File: config.mk
export PLATFORM = asap7
export DESIGN_NAME = modul_suma_delta_flat
export DESIGN_NICKNAME = d
export VERILOG_FILES = /design/src/rtl/modul_suma_delta_pkg.sv /design/src/rtl/modul_suma_delta_if.sv /design/src/rtl/modul_buffer_2.sv /design/src/rtl/modul_suma_delta.sv /design/src/flat_wrapper.sv
export SDC_FILE = /design/constraint.sdc
export NUM_CORES = 1
export LEC_CHECK = 0
export CORE_MARGIN = 1
export CORE_UTILIZATION = 45
export CORNER = TC
export DETAILED_ROUTE_END_ITERATION = 7
export DONT_BUFFER_PORTS = 1
export GPL_TIMING_DRIVEN = 0
export PLACE_DENSITY = 0.67
export SYNTH_ARGS = -nofsm -noshare
export SYNTH_HDL_FRONTEND = slang
export SYNTH_SLANG_ARGS = --single-unit
File: constraint.sdc
# times in ps, capacitances in fF
create_clock -name clk -period 650 [get_ports clk]
set_clock_uncertainty 15 [all_clocks]
set_input_delay 65 -clock clk [delete_from_list [all_inputs] [get_ports clk]]
set_output_delay 65 -clock clk [all_outputs]
set_load 0.5 [all_outputs]
File: src/rtl/modul_suma_delta_pkg.sv
// Shared types and helpers for the delta decoder.
//   buf_state_t : occupancy of the 2-entry output buffer
//   entry_t     : one buffered output sample {sum, idx, ovf} at default widths
//   smax/smin   : two's-complement extremes of a given width (low w bits valid)
package modul_suma_delta_pkg;

  typedef enum logic [1:0] {
    BUF_EMPTY,
    BUF_ONE,
    BUF_TWO
  } buf_state_t;

  localparam int unsigned DEF_WIDTH     = 8;
  localparam int unsigned DEF_CNT_WIDTH = 16;

  typedef struct packed {
    logic [DEF_WIDTH-1:0]     sum;
    logic [DEF_CNT_WIDTH-1:0] idx;
    logic                     ovf;
  } entry_t;

  function automatic logic [63:0] smax(input int unsigned w);
    smax = (64'd1 << (w - 1)) - 64'd1;
  endfunction

  function automatic logic [63:0] smin(input int unsigned w);
    smin = 64'd1 << (w - 1);
  endfunction

endpackage

File: src/rtl/modul_suma_delta_if.sv
// Handshake bundle for the delta decoder.
//   in_valid/in_ready/in_delta/in_first : delta stream into the decoder
//   out_valid/out_ready/out_sum/out_idx/out_ovf : reconstructed samples out
// slave  : decoder view
// master : source/sink (environment) view
interface modul_suma_delta_if #(
  parameter int unsigned WIDTH     = 8,
  parameter int unsigned CNT_WIDTH = 16
);
  logic                 in_valid;
  logic                 in_ready;
  logic [WIDTH-1:0]     in_delta;
  logic                 in_first;
  logic                 out_valid;
  logic                 out_ready;
  logic [WIDTH-1:0]     out_sum;
  logic [CNT_WIDTH-1:0] out_idx;
  logic                 out_ovf;

  modport slave (
    input  in_valid, in_delta, in_first, out_ready,
    output in_ready, out_valid, out_sum, out_idx, out_ovf
  );

  modport master (
    output in_valid, in_delta, in_first, out_ready,
    input  in_ready, out_valid, out_sum, out_idx, out_ovf
  );
endinterface

File: src/rtl/modul_buffer_2.sv
// Generic 2-entry valid/ready buffer with a registered upstream ready.
//   clk, rst           : clock, synchronous active-high reset
//   i_valid/o_ready    : upstream handshake (o_ready registered)
//   i_data             : upstream data
//   o_valid/i_ready    : downstream handshake
//   o_data             : head entry, held stable while stalled
module modul_buffer_2
  import modul_suma_delta_pkg::*;
#(
  parameter int unsigned DW = 8
) (
  input  logic          clk,
  input  logic          rst,
  input  logic          i_valid,
  output logic          o_ready,
  input  logic [DW-1:0] i_data,
  output logic          o_valid,
  input  logic          i_ready,
  output logic [DW-1:0] o_data
);

  buf_state_t    r_state;
  buf_state_t    w_state_nxt;
  logic          r_ready;
  logic [DW-1:0] r_head;
  logic [DW-1:0] r_tail;
  logic          w_push;
  logic          w_pop;

  assign w_push  = i_valid && r_ready;
  assign w_pop   = (r_state != BUF_EMPTY) && i_ready;
  assign o_valid = (r_state != BUF_EMPTY);
  assign o_ready = r_ready;
  assign o_data  = r_head;

  always_comb begin
    w_state_nxt = r_state;
    case (r_state)
      BUF_EMPTY: if (w_push) w_state_nxt = BUF_ONE;
      BUF_ONE: begin
        if (w_push && !w_pop)      w_state_nxt = BUF_TWO;
        else if (w_pop && !w_push) w_state_nxt = BUF_EMPTY;
      end
      BUF_TWO:   if (w_pop) w_state_nxt = BUF_ONE;
      default:   w_state_nxt = BUF_EMPTY;
    endcase
  end

  always_ff @(posedge clk) begin
    if (rst) begin
      r_state <= BUF_EMPTY;
      r_ready <= 1'b1;
      r_head  <= '0;
      r_tail  <= '0;
    end else begin
      r_state <= w_state_nxt;
      // Ready follows the next state so it is low exactly while full.
      r_ready <= (w_state_nxt != BUF_TWO);
      case (r_state)
        BUF_EMPTY: if (w_push) r_head <= i_data;
        BUF_ONE: begin
          if (w_push && w_pop) r_head <= i_data;
          else if (w_push)     r_tail <= i_data;
        end
        BUF_TWO:   if (w_pop) r_head <= r_tail;
        default: ;
      endcase
    end
  end

endmodule

File: src/rtl/modul_suma_delta.sv
// Delta decoder: reconstructs absolute samples as running sum of deltas.
//   clk, rst : clock, synchronous active-high reset
//   bus      : modul_suma_delta_if.slave
//              in_*  delta stream (in_first seeds the accumulator, idx 0)
//              out_* {sum, idx, ovf} through a 2-entry buffer
// Optional macro MODUL_SUMA_DELTA_SAT_EN: non-first additions saturate to the
// signed range instead of wrapping; out_ovf flags the overflow either way.
module modul_suma_delta
  import modul_suma_delta_pkg::*;
#(
  parameter int unsigned WIDTH     = 8,
  parameter int unsigned CNT_WIDTH = 16
) (
  input logic               clk,
  input logic               rst,
  modul_suma_delta_if.slave bus
);

  localparam int unsigned  DW    = WIDTH + CNT_WIDTH + 1;
  localparam logic [WIDTH-1:0] L_MAX = WIDTH'(smax(WIDTH));
  localparam logic [WIDTH-1:0] L_MIN = WIDTH'(smin(WIDTH));

  logic [WIDTH-1:0]     r_acc;
  logic [CNT_WIDTH-1:0] r_idx;
  logic [WIDTH-1:0]     w_sum_raw;
  logic                 w_ovf_raw;
  logic [WIDTH-1:0]     w_acc_nxt;
  logic [CNT_WIDTH-1:0] w_idx_nxt;
  logic                 w_ovf;
  logic                 w_in_ready;
  logic                 w_accept;
  logic                 w_out_valid;
  logic [DW-1:0]        w_head;

  assign w_accept  = bus.in_valid && w_in_ready;
  assign w_sum_raw = r_acc + bus.in_delta;
  assign w_ovf_raw = (r_acc[WIDTH-1] == bus.in_delta[WIDTH-1]) &&
                     (w_sum_raw[WIDTH-1] != r_acc[WIDTH-1]);

  always_comb begin
    w_acc_nxt = w_sum_raw;
    w_idx_nxt = r_idx + CNT_WIDTH'(1);
    w_ovf     = w_ovf_raw;
`ifdef MODUL_SUMA_DELTA_SAT_EN
    // Overflow direction follows the operands' common sign.
    if (w_ovf_raw) w_acc_nxt = r_acc[WIDTH-1] ? L_MIN : L_MAX;
`endif
    if (bus.in_first) begin
      w_acc_nxt = bus.in_delta;
      w_idx_nxt = '0;
      w_ovf     = 1'b0;
    end
  end

  always_ff @(posedge clk) begin
    if (rst) begin
      r_acc <= '0;
      r_idx <= '0;
    end else if (w_accept) begin
      r_acc <= w_acc_nxt;
      r_idx <= w_idx_nxt;
    end
  end

  modul_buffer_2 #(.DW(DW)) u_buf (
    .clk     (clk),
    .rst     (rst),
    .i_valid (bus.in_valid),
    .o_ready (w_in_ready),
    .i_data  ({w_acc_nxt, w_idx_nxt, w_ovf}),
    .o_valid (w_out_valid),
    .i_ready (bus.out_ready),
    .o_data  (w_head)
  );

  assign bus.in_ready  = w_in_ready;
  assign bus.out_valid = w_out_valid;
  assign bus.out_sum   = w_head[DW-1 -: WIDTH];
  assign bus.out_idx   = w_head[CNT_WIDTH:1];
  assign bus.out_ovf   = w_head[0];

endmodule

File: src/flat_wrapper.sv
// flat-port wrapper written by rule: the top's interface ports become plain ports
module modul_suma_delta_flat import modul_suma_delta_pkg::*;
#(
  parameter int unsigned WIDTH     = 8,
  parameter int unsigned CNT_WIDTH = 16
)
  (clk, rst, bus_in_valid, bus_in_delta, bus_in_first, bus_out_ready, bus_in_ready, bus_out_valid, bus_out_sum, bus_out_idx, bus_out_ovf);
  modul_suma_delta_if #(.WIDTH(WIDTH), .CNT_WIDTH(CNT_WIDTH)) bus_i ();
  input logic clk;
  input logic rst;
  input wire logic [$bits(bus_i.in_valid)-1:0] bus_in_valid;
  input wire logic [$bits(bus_i.in_delta)-1:0] bus_in_delta;
  input wire logic [$bits(bus_i.in_first)-1:0] bus_in_first;
  input wire logic [$bits(bus_i.out_ready)-1:0] bus_out_ready;
  output wire logic [$bits(bus_i.in_ready)-1:0] bus_in_ready;
  output wire logic [$bits(bus_i.out_valid)-1:0] bus_out_valid;
  output wire logic [$bits(bus_i.out_sum)-1:0] bus_out_sum;
  output wire logic [$bits(bus_i.out_idx)-1:0] bus_out_idx;
  output wire logic [$bits(bus_i.out_ovf)-1:0] bus_out_ovf;
  assign bus_i.in_valid = bus_in_valid;
  assign bus_i.in_delta = bus_in_delta;
  assign bus_i.in_first = bus_in_first;
  assign bus_i.out_ready = bus_out_ready;
  assign bus_in_ready = bus_i.in_ready;
  assign bus_out_valid = bus_i.out_valid;
  assign bus_out_sum = bus_i.out_sum;
  assign bus_out_idx = bus_i.out_idx;
  assign bus_out_ovf = bus_i.out_ovf;
  modul_suma_delta #(.WIDTH(WIDTH), .CNT_WIDTH(CNT_WIDTH)) u_core (.clk(clk), .rst(rst), .bus(bus_i));
endmodule
Yosys cells after proc, flatten, opt, wreduce, memory -nomap -nowiden --
Cells that the tools add are included. Widths: inputs -> output; s select.
Word-level totals: input bits 13, output and inout port bits 27, logic and storage cells 42, register bits 77
Cells by class: reductions and logical operators 13, mux-type cells 12, add/sub/neg operators 2, equality and inequality tests 8, bitwise gates (word level) 1
Operators with widths (number):
- $mux 25 | 3
- $pmux 25 s3 | 1
- $add 16x1->16 const B | 1
- $mux 16 | 1
- $add 8x8->8 | 1
- $mux 2 | 4
- $mux 8 | 1
- $ne 2x2->1 const B | 4
- $logic_and 1x1->1 | 6
- $pmux 2 s3 | 1
- $reduce_and 4->1 | 1
- $reduce_and 3->1 | 1
- $reduce_bool 3->1 | 1
- $eq 2x1->1 const B | 1
- $eq 2x2->1 const B | 1
- $logic_not 1->1 | 2
- $logic_not 2->1 | 1
- $reduce_bool 2->1 | 1
- $eq 1x1->1 | 1
- $mux 1 | 1
- $ne 1x1->1 | 1
- $not 1->1 | 1

Logic depth before layout (Yosys ltp) --
Gate-level depths: netlist of the first run.
word-level depth 7, depth in mapped cells 11, mapped depth without buffers 11

Cells and area by module --
A second synthesis of the first run with hierarchy kept.
Unflattened totals: cells, all modules 544, area, all modules 66.149 um^2
Modules (own cells, without submodules):
- modul_buffer_2 | area each 38.200 um^2, times used 1, cells an instance 305, seq. area each 15.455 um^2
- modul_suma_delta | area each 27.950 um^2, times used 1, cells an instance 239, seq. area each 6.998 um^2

Least setup slack after synthesis of the first run --
OpenSTA, ideal clock, no wires.
kind register to register, start register u_core.r_idx[0], end register u_core.u_buf.r_head[13] (netlist: u_core.u_buf.o_data[13]), stages on the path, launching flop included 9, buffers on the path 0, clock period less this slack 365.1 ps, data required time 614.7 ps, setup time 20.3 ps, setup slack 284.9 ps, data arrival time 329.7 ps, cell sequence DFFHQNx1 > OR4x2 > OR3x1 > OR2x2 > OR3x1 > XNOR2x1 > OR3x1 > OA211x2 > AOI211x1
Between the ends: word-level cells in the longest chain between the ends 4, elaborated cells between the ends (all ways) 5, those cells by class add/sub: 1; mux: 4
RTL lines:
- start, declared | line modul_suma_delta.sv:24 | logic [CNT_WIDTH-1:0] r_idx;
- start signal, assigned | line modul_suma_delta.sv:61 | r_idx <= w_idx_nxt;
- $add 16x1->16 * | line modul_suma_delta.sv:42 | w_idx_nxt = r_idx + CNT_WIDTH'(1);
- $mux 16 * | line modul_suma_delta.sv:48 | if (bus.in_first) begin
- $mux 25 (on tied branches) | line modul_buffer_2.sv:62, modul_buffer_2.sv:60
- $pmux 25 s3 * | line modul_buffer_2.sv:59 | case (r_state)
- end signal, assigned | line modul_buffer_2.sv:60 | BUF_EMPTY: if (w_push) r_head <= i_data;
- end signal, assigned | line modul_buffer_2.sv:62 | if (w_push && w_pop) r_head <= i_data;
- end signal, assigned | line modul_buffer_2.sv:65 | BUF_TWO: if (w_pop) r_head <= r_tail;
- end, declared | line modul_buffer_2.sv:25 | logic [DW-1:0] r_head;
Mark *: on every way between the ends. The rest lies on a longest branch, timed or not. The select of a mux whose other input is x is not followed. A chain may end at the register's enable or synchronous reset.

Worst setup path after layout of the first run --
Same ends and word-level chain as after synthesis.

==> results by group, run 1 <==
Clock tree
  • Post-CTS setup repair buffer count: 0
  • Clock tree sinks: 77
  • Reg clk slew, reported paths: 23 ps
  • Clock Latency Late Sink: 63 ps
  • CTS buffer count: 9
  • Max Root-Sink Buffers: 2
  • TritonCTS clock tree: done
  • CTS H-tree lvls: 3
  • Root buffer cell: BUFx4

Detailed routing
  • Iteration-0 DRC Markers: 69
  • Final ANT Viol Nets: 0
  • Via-per-instance ratio: 7.30
  • DRT Pass-1 Iters: 3
  • Residual DRC: 0
  • WL/cell: 2.16 um
  • Routed via count: 4226
  • Final wirelength: 1.25 mm

Place
  • Gpl congestion: around 0.56
  • DP Cell Count: about 560
  • DP HPWL: 921 um
  • Placed Area: 62.6 um2
  • Buffers on Ports: 0

Layout
  • FILL cells: 691
  • Layout Cells excl Fill: 579
  • Inserted Diodes: 0
  • Final instance area: 64.3 um2
  • NumNets Final: 505
  • Share of cells above drive strength 1: around 37%
  • Synth-to-layout area growth: 6.96%

Worst setup path
  • Most used cell along the critical path: OR3x1
  • Critical Path RT: 682 ps
  • Slowest-stage cell, CP: DFFHQNx1
  • Crit. End Element: flop
  • Worst path top cell family by delay: simple AND/OR/NAND/NOR gates
  • Critical-path maximum fanout: 6
  • CP bufs+invs: 0
  • CP cell instances: OR4x2, OR3x1, OR2x2, OR3x1, XNOR2x1, OR3x1, OA211x2, AOI211x1
  • CP startpoint kind: flop
  • Critical path's largest stage delay: 72 ps
  • Crit path kind: reg2reg
  • WP data arrival: around 420 ps

Timing
  • Relative slew slack: between 70% and 80%
  • Final hold vios: 0
  • Period utilization: ~60%
  • Setup TNS: 0 ps
  • Slew Limit Fails: 0
  • Worst hold margin: between 8 and 9 ps
  • Setup-failing EPs final: 0
  • Worst-Margin Slew: 68.3 ps
  • Fin crit period: 387 ps
  • Fmax: approximately 2.6 GHz
  • Unrepaired setup endpoints after global routing: no

Logic synthesis
  • Gate Count Post-Synth: 479
  • Warnings, synthesis: 1
  • Syn_nets: between 400 and 500
  • Post-synth top cells: DFFHQNx1, INVx1, OA211x2
  • Ys async rst share: 0%
  • Avg Inst Size Synth: approximately 0.13 um2
  • Synthesized cell area: 60.1 um2
  • Share of the synthesized area in the top cell type: 37.3%
  • Largest area contributor in the netlist: DFFHQNx1
  • Most common cell in the netlist: DFFHQNx1
  • Register area share after synthesis: 37.3%
  • Post-synth top flop: DFFHQNx1
  • Top area cells in the synthesized netlist: DFFHQNx1, OA211x2, NAND2x1
  • Synth unique cells: 30
  • FF+latch count, synth: 77

Floorplan
  • Core footprint: 130 um2
  • IO Pins: 40
  • Die height: approximately 14 um
  • Row count: 42
  • Initial cell density of the core: between 40% and 50%
  • Die Footprint: 184 um2
  • Horiz. Die Dim: about 14 um

Flow run
  • Max Cap Viol: 0

Min path
  • Tightest Hold Check Type: in2reg

Power and ir drop
  • Power Total: 0.000320 W
  • Peak supply drop: 1.66 mV
  • Pwr dens: around 5000 mW/mm2
  • Lkg Pwr: around 53 nW

Global routing
  • Vias in the first global route: around 3800
  • Largest net degree at the start of global routing: 12
  • Total track usage: 8.63%
  • GRT overflow: 0
  • Global-route wire length before repair: ~1.9 mm

Run status
  • Outcome: finished clean
flip-flops by register name, summed over array words and instances (netlist names):
signal,cells
u_core.r_acc,8
u_core.u_buf.o_ready,1
u_core.r_idx,16
u_core.u_buf.r_tail,25
u_core.u_buf.r_state,2
u_core.u_buf.o_data,25
final timing paths:
check                          from                      end  slack (ps)  cells past startpoint
max                 u_core.r_idx[0]  u_core.u_buf.o_data[13]         263                      8
min                 bus_in_delta[6]  u_core.u_buf.o_data[23]           8                      2
max reg2reg         u_core.r_idx[0]  u_core.u_buf.o_data[13]         263                      8
min reg2reg  u_core.u_buf.o_data[8]   u_core.u_buf.o_data[8]          43                      1
through the flow:
step           worst slack [ps]  util [%]
6_report                    263      49.3
5_1_grt                     252      49.3
4_1_cts                     262      49.3
3_5_place_dp                264      48.0
3_3_place_gp                265      48.0
2_1_floorplan               285         -
routing by layer:
layer	GRT usage, %	part of all wire, %	vias up	wire (um)
M1	-	-	1630	-
M5	3.05	3.3	0	41
M6	0	0	0	0
M7	0	0	-	0
M4	2.61	8.6	39	108
M2	20.3	42	2319	520
M3	16.3	46	238	579
worst register-to-register path: cells and delay by family (launching register included):
family,cells,stage delay [ps]
AOI/OAI and AO/OA,2,54
and+or+nand+nor,5,202
DFF,1,72
xor gates and xnor gates,1,28
report_power, final:
group,switching [W],internal [W]
Sequential,0.00000677,0.000153
Clock,0.0000462,0.0000450
Combinational,0.0000344,0.0000340
placed cells by master, fill, tap and decap left out, types with 3 or more instances in the layout:
cell type	synthesis	final
DFFHQNx1	77	77
INVx1	74	74
OA211x2	58	58
NAND2x1	56	56
BUFx2	29	33
OA21x2	25	25
OR3x1	24	24
XNOR2x2	18	18
AND2x2	17	17
AO21x1	17	17
NOR2x1	13	13
AOI211x1	13	13
OR2x2	10	10
BUFx4	0	9
OAI21x1	7	7
AND3x1	6	6
AOI21x1	6	6
OR4x1	5	5
MAJx2	4	4
AO221x1	3	3
XOR2x2	3	3
AO32x1	3	3
kinds of logic (layout without fill, tap and decap cells):
family	Yosys count	count (layout)	synth area share, %
buffers and inverters	105	121	9.19
AND/OR/NAND/NOR	134	134	19.8
flip-flops	77	77	37.3
adder cells (fa/ha/maj)	5	5	1.21
AO/OA/AOI/OAI	136	136	26.6
XOR/XNOR	22	22	5.89
area by class of cell:
type                            count  area [um2]  area share, %
Sequential cell                    77        22.5           34.9
Tap cell                           84        2.45           3.81
Buffer                             31        2.29           3.56
Inverter                           74        3.24           5.03
Multi-Input combinational cell    297        32.1           50.0
Timing Repair Buffer                1      0.0729          0.113
Clock buffer                       15        1.66           2.58
repair_timing:
item / CTS / global route
endpoints found under the hold margin: 2 / 0
hold buffers: 1 / 0
resized for setup: 0 / 0
setup endpoints to repair: 0 / 0
(Power assumes the default switching activity.)
==> run 2: changes to the inputs <==
--- a/config.mk
+++ b/config.mk
@@ -5,6 +5,7 @@
 export SDC_FILE = /design/constraint.sdc
 export NUM_CORES = 1
 export LEC_CHECK = 0
+export ABC_AREA = 1
 export CORE_MARGIN = 1
 export CORE_UTILIZATION = 45
 export CORNER = TC
==> constraint.sdc (replaced) <==
# times in ps, capacitances in fF
create_clock -name clk -period 358 [get_ports clk]
set_clock_uncertainty 15 [all_clocks]
set_input_delay 35.8 -clock clk [delete_from_list [all_inputs] [get_ports clk]]
set_output_delay 35.8 -clock clk [all_outputs]
set_load 0.5 [all_outputs]
==> run 2 against run 1 <==
Net effect: sequential cell count is the same; cell area grew 2.8%; critical path depth is the same; area after synthesis grew 1.8%; clock power grew 77%; clock-buffer cell count is the same; maximum frequency grew 19%; die area grew 1.6%; cell count grew 5.7%; power grew 81%; critical endpoint is now u_core.u_buf.o_data[21]; largest power group unchanged.
==> results by group, run 2 <==
Run status
  • Outcome: finished clean

Clock tree
  • Reg clk slew, reported paths: 23 ps (about the same)
  • Post-CTS sizing: 0 (unchanged)
  • CTS H-tree lvls: 3 (unchanged)
  • Hold_buf cts: 11 (+10)
  • Post-CTS setup repair buffer count: 0 (unchanged)
  • CTS buffer count: 9 (unchanged)
  • TritonCTS clock tree: done
  • Max Root-Sink Buffers: 2 (unchanged)
  • Clock tree sinks: 77 (unchanged)
  • Clock Latency Late Sink: 63 ps (about the same)
  • Root buffer cell: BUFx4

Worst setup path
  • Critical-path maximum fanout: 4 (-2)
  • CP startpoint kind: flop
  • Crit path depth: 8 (unchanged)
  • Most used cell along the critical path: NOR2x1
  • Crit. End Element: flop
  • Reg-to-reg setup timing slack: 32 ps (-230 ps)
  • CP cell instances: NOR2x1, FAx1, NOR2x1, OAI21x1, XNOR2x2, AO21x1, OA21x2, NOR2x1
  • WP data arrival: 362 ps (-58 ps)
  • Worst setup startpoint: u_core.r_acc[0]
  • Critical Path RT: 394 ps (-288 ps)
  • Worst-case reg-to-reg path depth: 8 (unchanged)
  • Worst setup path endpoint: u_core.u_buf.o_data[21]
  • CP bufs+invs: 0 (unchanged)
  • Worst path top cell family by delay: compound AO/OA/AOI/OAI gates
  • Slowest-stage cell, CP: DFFHQNx1
  • Critical path's largest stage delay: 73 ps (about the same)
  • FF-to-FF Start: u_core.r_acc[0]
  • Crit path kind: reg2reg
  • Reg-to-reg endpoint: u_core.u_buf.o_data[21]

Power and ir drop
  • Cell internal pwr: 0.000411 W (+77%)
  • Peak supply drop: 2.49 mV (+51%)
  • NetSw: 0.000166 W (+90%)
  • Clock Power Share: 27.9% (-0.6 points)
  • Pwr dens: 8730 mW/mm2 (+76%)
  • Power share of the sequential group: 49.6% (-0.4 points)
  • Comb pwr share: 22.5% (+1.1 points)
  • Lkg Pwr: 54.0 nW (+1.7%)
  • Switching part of the total: 28.7% (+1.4 points)

Layout
  • Final core utilization: 50.2% (+0.90 points)
  • Most frequent cells in the layout: DFFHQNx1, INVx1, AOI21x1
  • Multi-input gate area: 33.2 um2 (+3.1%)
  • Share of cells above drive strength 1: 28.4% (-8.8 points)
  • FILL cells: 663 (-4.1%)
  • Synth-to-layout area growth: 7.95%
  • Inserted Diodes: 0 (unchanged)
  • Layout Cells excl Fill: 612 (+5.7%)
  • NumNets Final: 538 (+6.5%)
  • Commonest non-fill, non-tap cell in the layout: DFFHQNx1
  • Storage element area: 22.5 um2 (unchanged)

Place
  • DP HPWL: 938 um (+1.8%)
  • DP Cell Count: 586 (+4.1%)
  • Gpl congestion: 0.530 (-5.2%)
  • Buffers on Ports: 0 (unchanged)
  • Pre-CTS WS: 30.7 ps (-233 ps)

Logic synthesis
  • Largest area contributor in the netlist: DFFHQNx1
  • Adder-Cell Fraction of Synth Area: 0.333% (-0.88 points)
  • Compound-cell area share of the yosys netlist: 34.4% (+7.8 points)
  • Register area share after synthesis: 36.7% (-0.68 points)
  • Xor and xnor area share after synthesis: 3.14% (-2.7 points)
  • Synth unique cells: 29 (-3.3%)
  • Largest family of logic cells by synthesized area: compound AO/OA/AOI/OAI gates
  • Gate Count Post-Synth: 502 (+4.8%)
  • Post-synth top cells: DFFHQNx1, INVx1, AOI21x1
  • Syn_nets: 516 (+4.7%)
  • Post-synth top flop: DFFHQNx1
  • Most common cell in the netlist: DFFHQNx1
  • Share of the synthesized area in the top cell type: 36.7% (-0.68 points)
  • Warnings, synthesis: 1 (unchanged)
  • FF+latch count, synth: 77 (unchanged)
  • Top area cells in the synthesized netlist: DFFHQNx1, AOI21x1, OA21x2
  • Ys async rst share: 0% (unchanged)
  • Synthesized cell area: 61.2 um2 (+1.8%)
  • Avg Inst Size Synth: 0.122 um2 (-2.8%)
  • Simple-gate portion of the synthesized area: 16.3% (-3.5 points)

Min path
  • Tightest Hold Check Type: in2reg

Global routing
  • GRT overflow: 0 (unchanged)
  • Total track usage: 8.47% (-0.16 points)
  • Global-route wire length before repair: 1.96 mm (+1.2%)
  • Largest net degree at the start of global routing: 12 (unchanged)
  • Vias in the first global route: 3923 (+3.5%)

Timing
  • Setup-failing EPs final: 0 (unchanged)
  • Slew Limit Fails: 0 (unchanged)
  • Unrepaired setup endpoints after global routing: no
  • Relative slew slack: 77.8% (-0.84 points)
  • Final setup margin: 32.5 ps (-230 ps)
  • Final hold vios: 0 (unchanged)
  • Setup TNS: 0 ps (unchanged)
  • Fmax: 3.07 GHz (+19%)
  • Period utilization: 90.9% (+31 points)
  • Worst-Margin Slew: 71.0 ps (+2.68 ps)
  • Fin crit period: 326 ps (-61.6 ps)

Detailed routing
  • DRT Pass-1 Iters: 4 (+1)
  • Final wirelength: 1.21 mm (-3.2%)
  • Via-per-instance ratio: 6.89 (-5.6%)
  • Iteration-0 DRC Markers: 57 (-17%)
  • Routed via count: 4215 (-0.26%)
  • Final ANT Viol Nets: 0 (unchanged)
  • Residual DRC: 0 (unchanged)
  • WL/cell: 1.98 um (-8.4%)

Floorplan
  • Horiz. Die Dim: 13.7 um (+0.78%)
  • Row count: 42 (unchanged)
  • Core footprint: 132 um2 (+0.94%)
  • Initial cell density of the core: 46.5% (+0.41 points)
  • IO Pins: 40 (unchanged)
  • Die Footprint: 187 um2 (+1.6%)
  • Die height: 13.7 um (+0.78%)

Flow run
  • Max Cap Viol: 0 (unchanged)
## run 2: cell types whose count changed in the layout (fill, tap and decap cells not counted), moves of 8 or more
| cell | change |
|---|---|
| AOI21x1 | +49 |
| OA211x2 | -43 |
| AO21x1 | +36 |
| NOR2x1 | +25 |
| OA21x2 | +24 |
| NAND2x1 | -17 |
| OR3x1 | -17 |
| XNOR2x2 | -15 |
| AOI211x1 | -13 |
| OAI21x1 | +11 |
| AND2x2 | -8 |
## run 2: how the worst min path moves through the flow
| stage | cells past startpoint | endpoint | slack, ps | start |
|---|---|---|---|---|
| final | 4 | u_core.r_idx[8] | 3 | bus_in_valid |
| after global routing | 4 | u_core.r_idx[8] | 3 | bus_in_valid |
| after CTS | 4 | u_core.r_idx[8] | 2 | bus_in_valid |
| after detailed placement | 1 | u_core.u_buf.r_tail[3] | 38 | u_core.u_buf.r_tail[3] |
| after global placement | 1 | u_core.u_buf.r_tail[2] | 37 | u_core.u_buf.r_tail[2] |
| after floorplan | 2 | u_core.r_acc[2] | 35 | bus_in_delta[2] |
## run 2: area by class of cell
cell class / count / share of cell area, %
multi-input combinational: 321 / 50.2
sequential: 77 / 34.0
inverter: 74 / 4.96
tap: 84 / 3.71
buffer: 30 / 3.55
clock buffer: 15 / 2.45
timing repair buffer: 11 / 1.21
## run 2: power groups by stage
stage / registers (W) / logic [W] / clock network, W
after floorplan: 0.000296 / 0.000113 / 0
after global placement: 0.000297 / 0.000126 / 0
after detailed placement: 0.000297 / 0.000127 / 0
after CTS: 0.000286 / 0.000130 / 0.000162
after global routing: 0.000287 / 0.000137 / 0.000169
final: 0.000286 / 0.000130 / 0.000161
## run 2: worst min-delay path, delay by kind of cell
family | cells | cell delay, ps
AOI/OAI and AO/OA | 2 | 41
buffers and inverters | 1 | 5
and+or+nand+nor | 1 | 14
## run 2: kinds of logic after synthesis
logic type                 after synthesis
buffers and inverters                  104
AOI/OAI and AO/OA                      197
and+or+nand+nor                        111
xor gates and xnor gates                12
adders and majority gates                1
DFF                                     77
## run 2: stage by stage
stage	hold WS (ps)	total power, W	instance area [um2]
after detailed placement	38.4	0.000424	63.7
after floorplan	35.3	0.000409	61.2
after global routing	3.00	0.000594	66.1
after global placement	37.5	0.000422	63.7
after CTS	1.76	0.000579	66.1
final	2.71	0.000577	66.1
## run 2: per-layer routing
metal	wire, um	GRT usage (%)
M7	0	0
M5	30	1.96
M3	558	16.4
M6	0	0
M4	105	2.37
M2	513	20.6
==> run 3: changes to the inputs <==
==> constraint.sdc (replaced) <==
# times in ps, capacitances in fF
create_clock -name clk -period 400 [get_ports clk]
set_clock_uncertainty 15 [all_clocks]
set_input_delay 40 -clock clk [delete_from_list [all_inputs] [get_ports clk]]
set_output_delay 40 -clock clk [all_outputs]
set_load 0.5 [all_outputs]
==> run 3 against run 2 <==
Net effect: combinational power shrank 11%; maximum frequency grew 0.12%; core utilization shrank 0.11 points; routed wire length grew 0.17%; setup slack gained 42 ps; global-route usage is essentially flat; sequential cell count is the same; die area is the same; clock power shrank 11%; critical endpoint unchanged.
==> results by group, run 3 (synthesized netlist as in run 2, its figures left out) <==
Floorplan
  • Horiz. Die Dim: 13.7 um (unchanged)
  • Die Footprint: 187 um2 (unchanged)
  • Die height: 13.7 um (unchanged)
  • IO Pins: 40 (unchanged)
  • Core footprint: 132 um2 (unchanged)
  • Initial cell density of the core: 46.5% (unchanged)
  • Row count: 42 (unchanged)

Worst setup path
  • Slowest-stage cell, CP: DFFHQNx1
  • CP startpoint kind: flop
  • CP bufs+invs: 0 (unchanged)
  • Reg-to-reg endpoint: u_core.u_buf.o_data[21]
  • Crit path kind: reg2reg
  • Worst path top cell family by delay: compound AO/OA/AOI/OAI gates
  • Reg-to-reg setup timing slack: 75 ps (+42 ps)
  • WP data arrival: 361 ps (about the same)
  • Crit. End Element: flop
  • Worst-case reg-to-reg path depth: 8 (unchanged)
  • Critical-path maximum fanout: 4 (unchanged)
  • Critical path's largest stage delay: 73 ps (about the same)
  • FF-to-FF Start: u_core.r_acc[0]
  • CP cell instances: NOR2x1, FAx1, NOR2x1, OAI21x1, XNOR2x2, AO21x1, OA21x2, NOR2x1
  • Most used cell along the critical path: NOR2x1
  • Critical Path RT: 436 ps (+41 ps)

Detailed routing
  • WL/cell: 1.99 um (+0.49%)
  • DRT Pass-1 Iters: 4 (unchanged)
  • Via-per-instance ratio: 6.90 (+0.23%)
  • Iteration-0 DRC Markers: 70 (+23%)
  • Final ANT Viol Nets: 0 (unchanged)
  • Routed via count: 4211 (-0.095%)
  • Final wirelength: 1.21 mm (+0.17%)
  • Residual DRC: 0 (unchanged)

Layout
  • FILL cells: 665 (+0.30%)
  • Commonest non-fill, non-tap cell in the layout: DFFHQNx1
  • Most frequent cells in the layout: DFFHQNx1, INVx1, AOI21x1
  • Final core utilization: 50.1% (-0.11 points)
  • NumNets Final: 536 (-0.37%)
  • Inserted Diodes: 0 (unchanged)
  • Share of cells above drive strength 1: 28.1% (-0.27 points)
  • Synth-to-layout area growth: 7.71%
  • Layout Cells excl Fill: 610 (-0.33%)

Global routing
  • Global-route wire length before repair: 1.96 mm (unchanged)
  • Largest net degree at the start of global routing: 12 (unchanged)
  • GRT overflow: 0 (unchanged)
  • Total track usage: 8.48% (about the same)
  • Vias in the first global route: 3921 (-0.051%)

Timing
  • Setup TNS: 0 ps (unchanged)
  • Worst-Margin Slew: 68.7 ps (-2.31 ps)
  • Setup-failing EPs final: 0 (unchanged)
  • Final hold vios: 0 (unchanged)
  • Period utilization: 81.3% (-9.6 points)
  • Relative slew slack: 78.5% (+0.72 points)
  • Fin crit period: 325 ps (-0.403 ps)
  • Fmax: 3.08 GHz (+0.12%)
  • Slew Limit Fails: 0 (unchanged)
  • Worst hold margin: 3.12 ps (+0.407 ps)
  • Unrepaired setup endpoints after global routing: no

Clock tree
  • Reg clk slew, reported paths: 23 ps (about the same)
  • Post-CTS sizing: 0 (unchanged)
  • Clock tree sinks: 77 (unchanged)
  • CTS H-tree lvls: 3 (unchanged)
  • Clock Latency Late Sink: 63 ps (about the same)
  • Root buffer cell: BUFx4
  • CTS buffer count: 9 (unchanged)
  • Max Root-Sink Buffers: 2 (unchanged)
  • TritonCTS clock tree: done

Place
  • DP HPWL: 938 um (unchanged)
  • DP Cell Count: 586 (unchanged)
  • Gpl congestion: 0.530 (unchanged)
  • Buffers on Ports: 0 (unchanged)

Flow run
  • Max Cap Viol: 0 (unchanged)

Min path
  • Hold Path Cell Cnt: 4 (unchanged)
  • Hold endpoint: u_core.u_buf.o_ready
  • HP Start: rst
  • Tightest Hold Check Type: in2reg

Power and ir drop
  • Pwr dens: 7820 mW/mm2 (-10%)
  • Lkg Pwr: 53.8 nW (-0.25%)
  • Peak supply drop: 2.23 mV (-11%)
  • Power Total: 0.000516 W (-11%)

Run status
  • Outcome: finished clean
[run 3: cell type report]
cell class,count,area (um2),share of cell area (%)
multi-input combinational,321,33.2,50.3
tap,84,2.45,3.71
clock buffer,15,1.62,2.45
sequential,77,22.5,34.0
inverter,74,3.28,4.97
buffer,30,2.35,3.56
timing repair buffer,9,0.656,0.995
[run 3: how the worst max path moves through the flow]
stage                          from                       to  slack (ps)  depth (start not counted)
floorplan           u_core.r_acc[0]  u_core.u_buf.o_data[21]          94                          8
global placement    u_core.r_acc[0]  u_core.u_buf.o_data[21]          76                          8
detailed placement  u_core.r_acc[0]  u_core.u_buf.o_data[21]          73                          8
CTS                 u_core.r_acc[0]  u_core.u_buf.o_data[21]          73                          8
global route        u_core.r_acc[0]  u_core.u_buf.o_data[21]          64                          8
finish              u_core.r_acc[0]  u_core.u_buf.o_data[21]          75                          8
[run 3: metrics by stage]
step | instance area [um2] | setup WS [ps]
after floorplan | 61.2 | 94.5
after global placement | 63.7 | 75.9
after detailed placement | 63.7 | 72.7
after CTS | 66.0 | 73.0
after global routing | 66.0 | 63.6
final | 66.0 | 74.9
[run 3: worst reg2reg max path: stages (launching register included)]
cell and delay, ps:
DFFHQNx1 73, NOR2x1 25, FAx1 37, NOR2x1 29, OAI21x1 24, XNOR2x2 39
AO21x1 31, OA21x2 30, NOR2x1 10
[run 3: timing repair]
action,CTS,global route
endpoints found under the hold margin,21,0
setup buffers,0,0
hold buffers,9,0
[run 3: per-layer routing]
metal	global-route usage, %	up-vias	share of wire, %	routed length (um)
M4	2.37	30	9.2	112
M1	-	1684	-	-
M3	16.5	227	46	561
M7	0	-	0	0
M2	20.6	2268	42	507
M5	1.89	2	2.4	29
M6	0	0	0	0
[run 3: where the power goes]
| part | switching [W] | internal, W |
|---|---|---|
| clock network | 0.0000748 | 0.0000694 |
| registers | 0.00000992 | 0.000246 |
| logic | 0.0000635 | 0.0000522 |
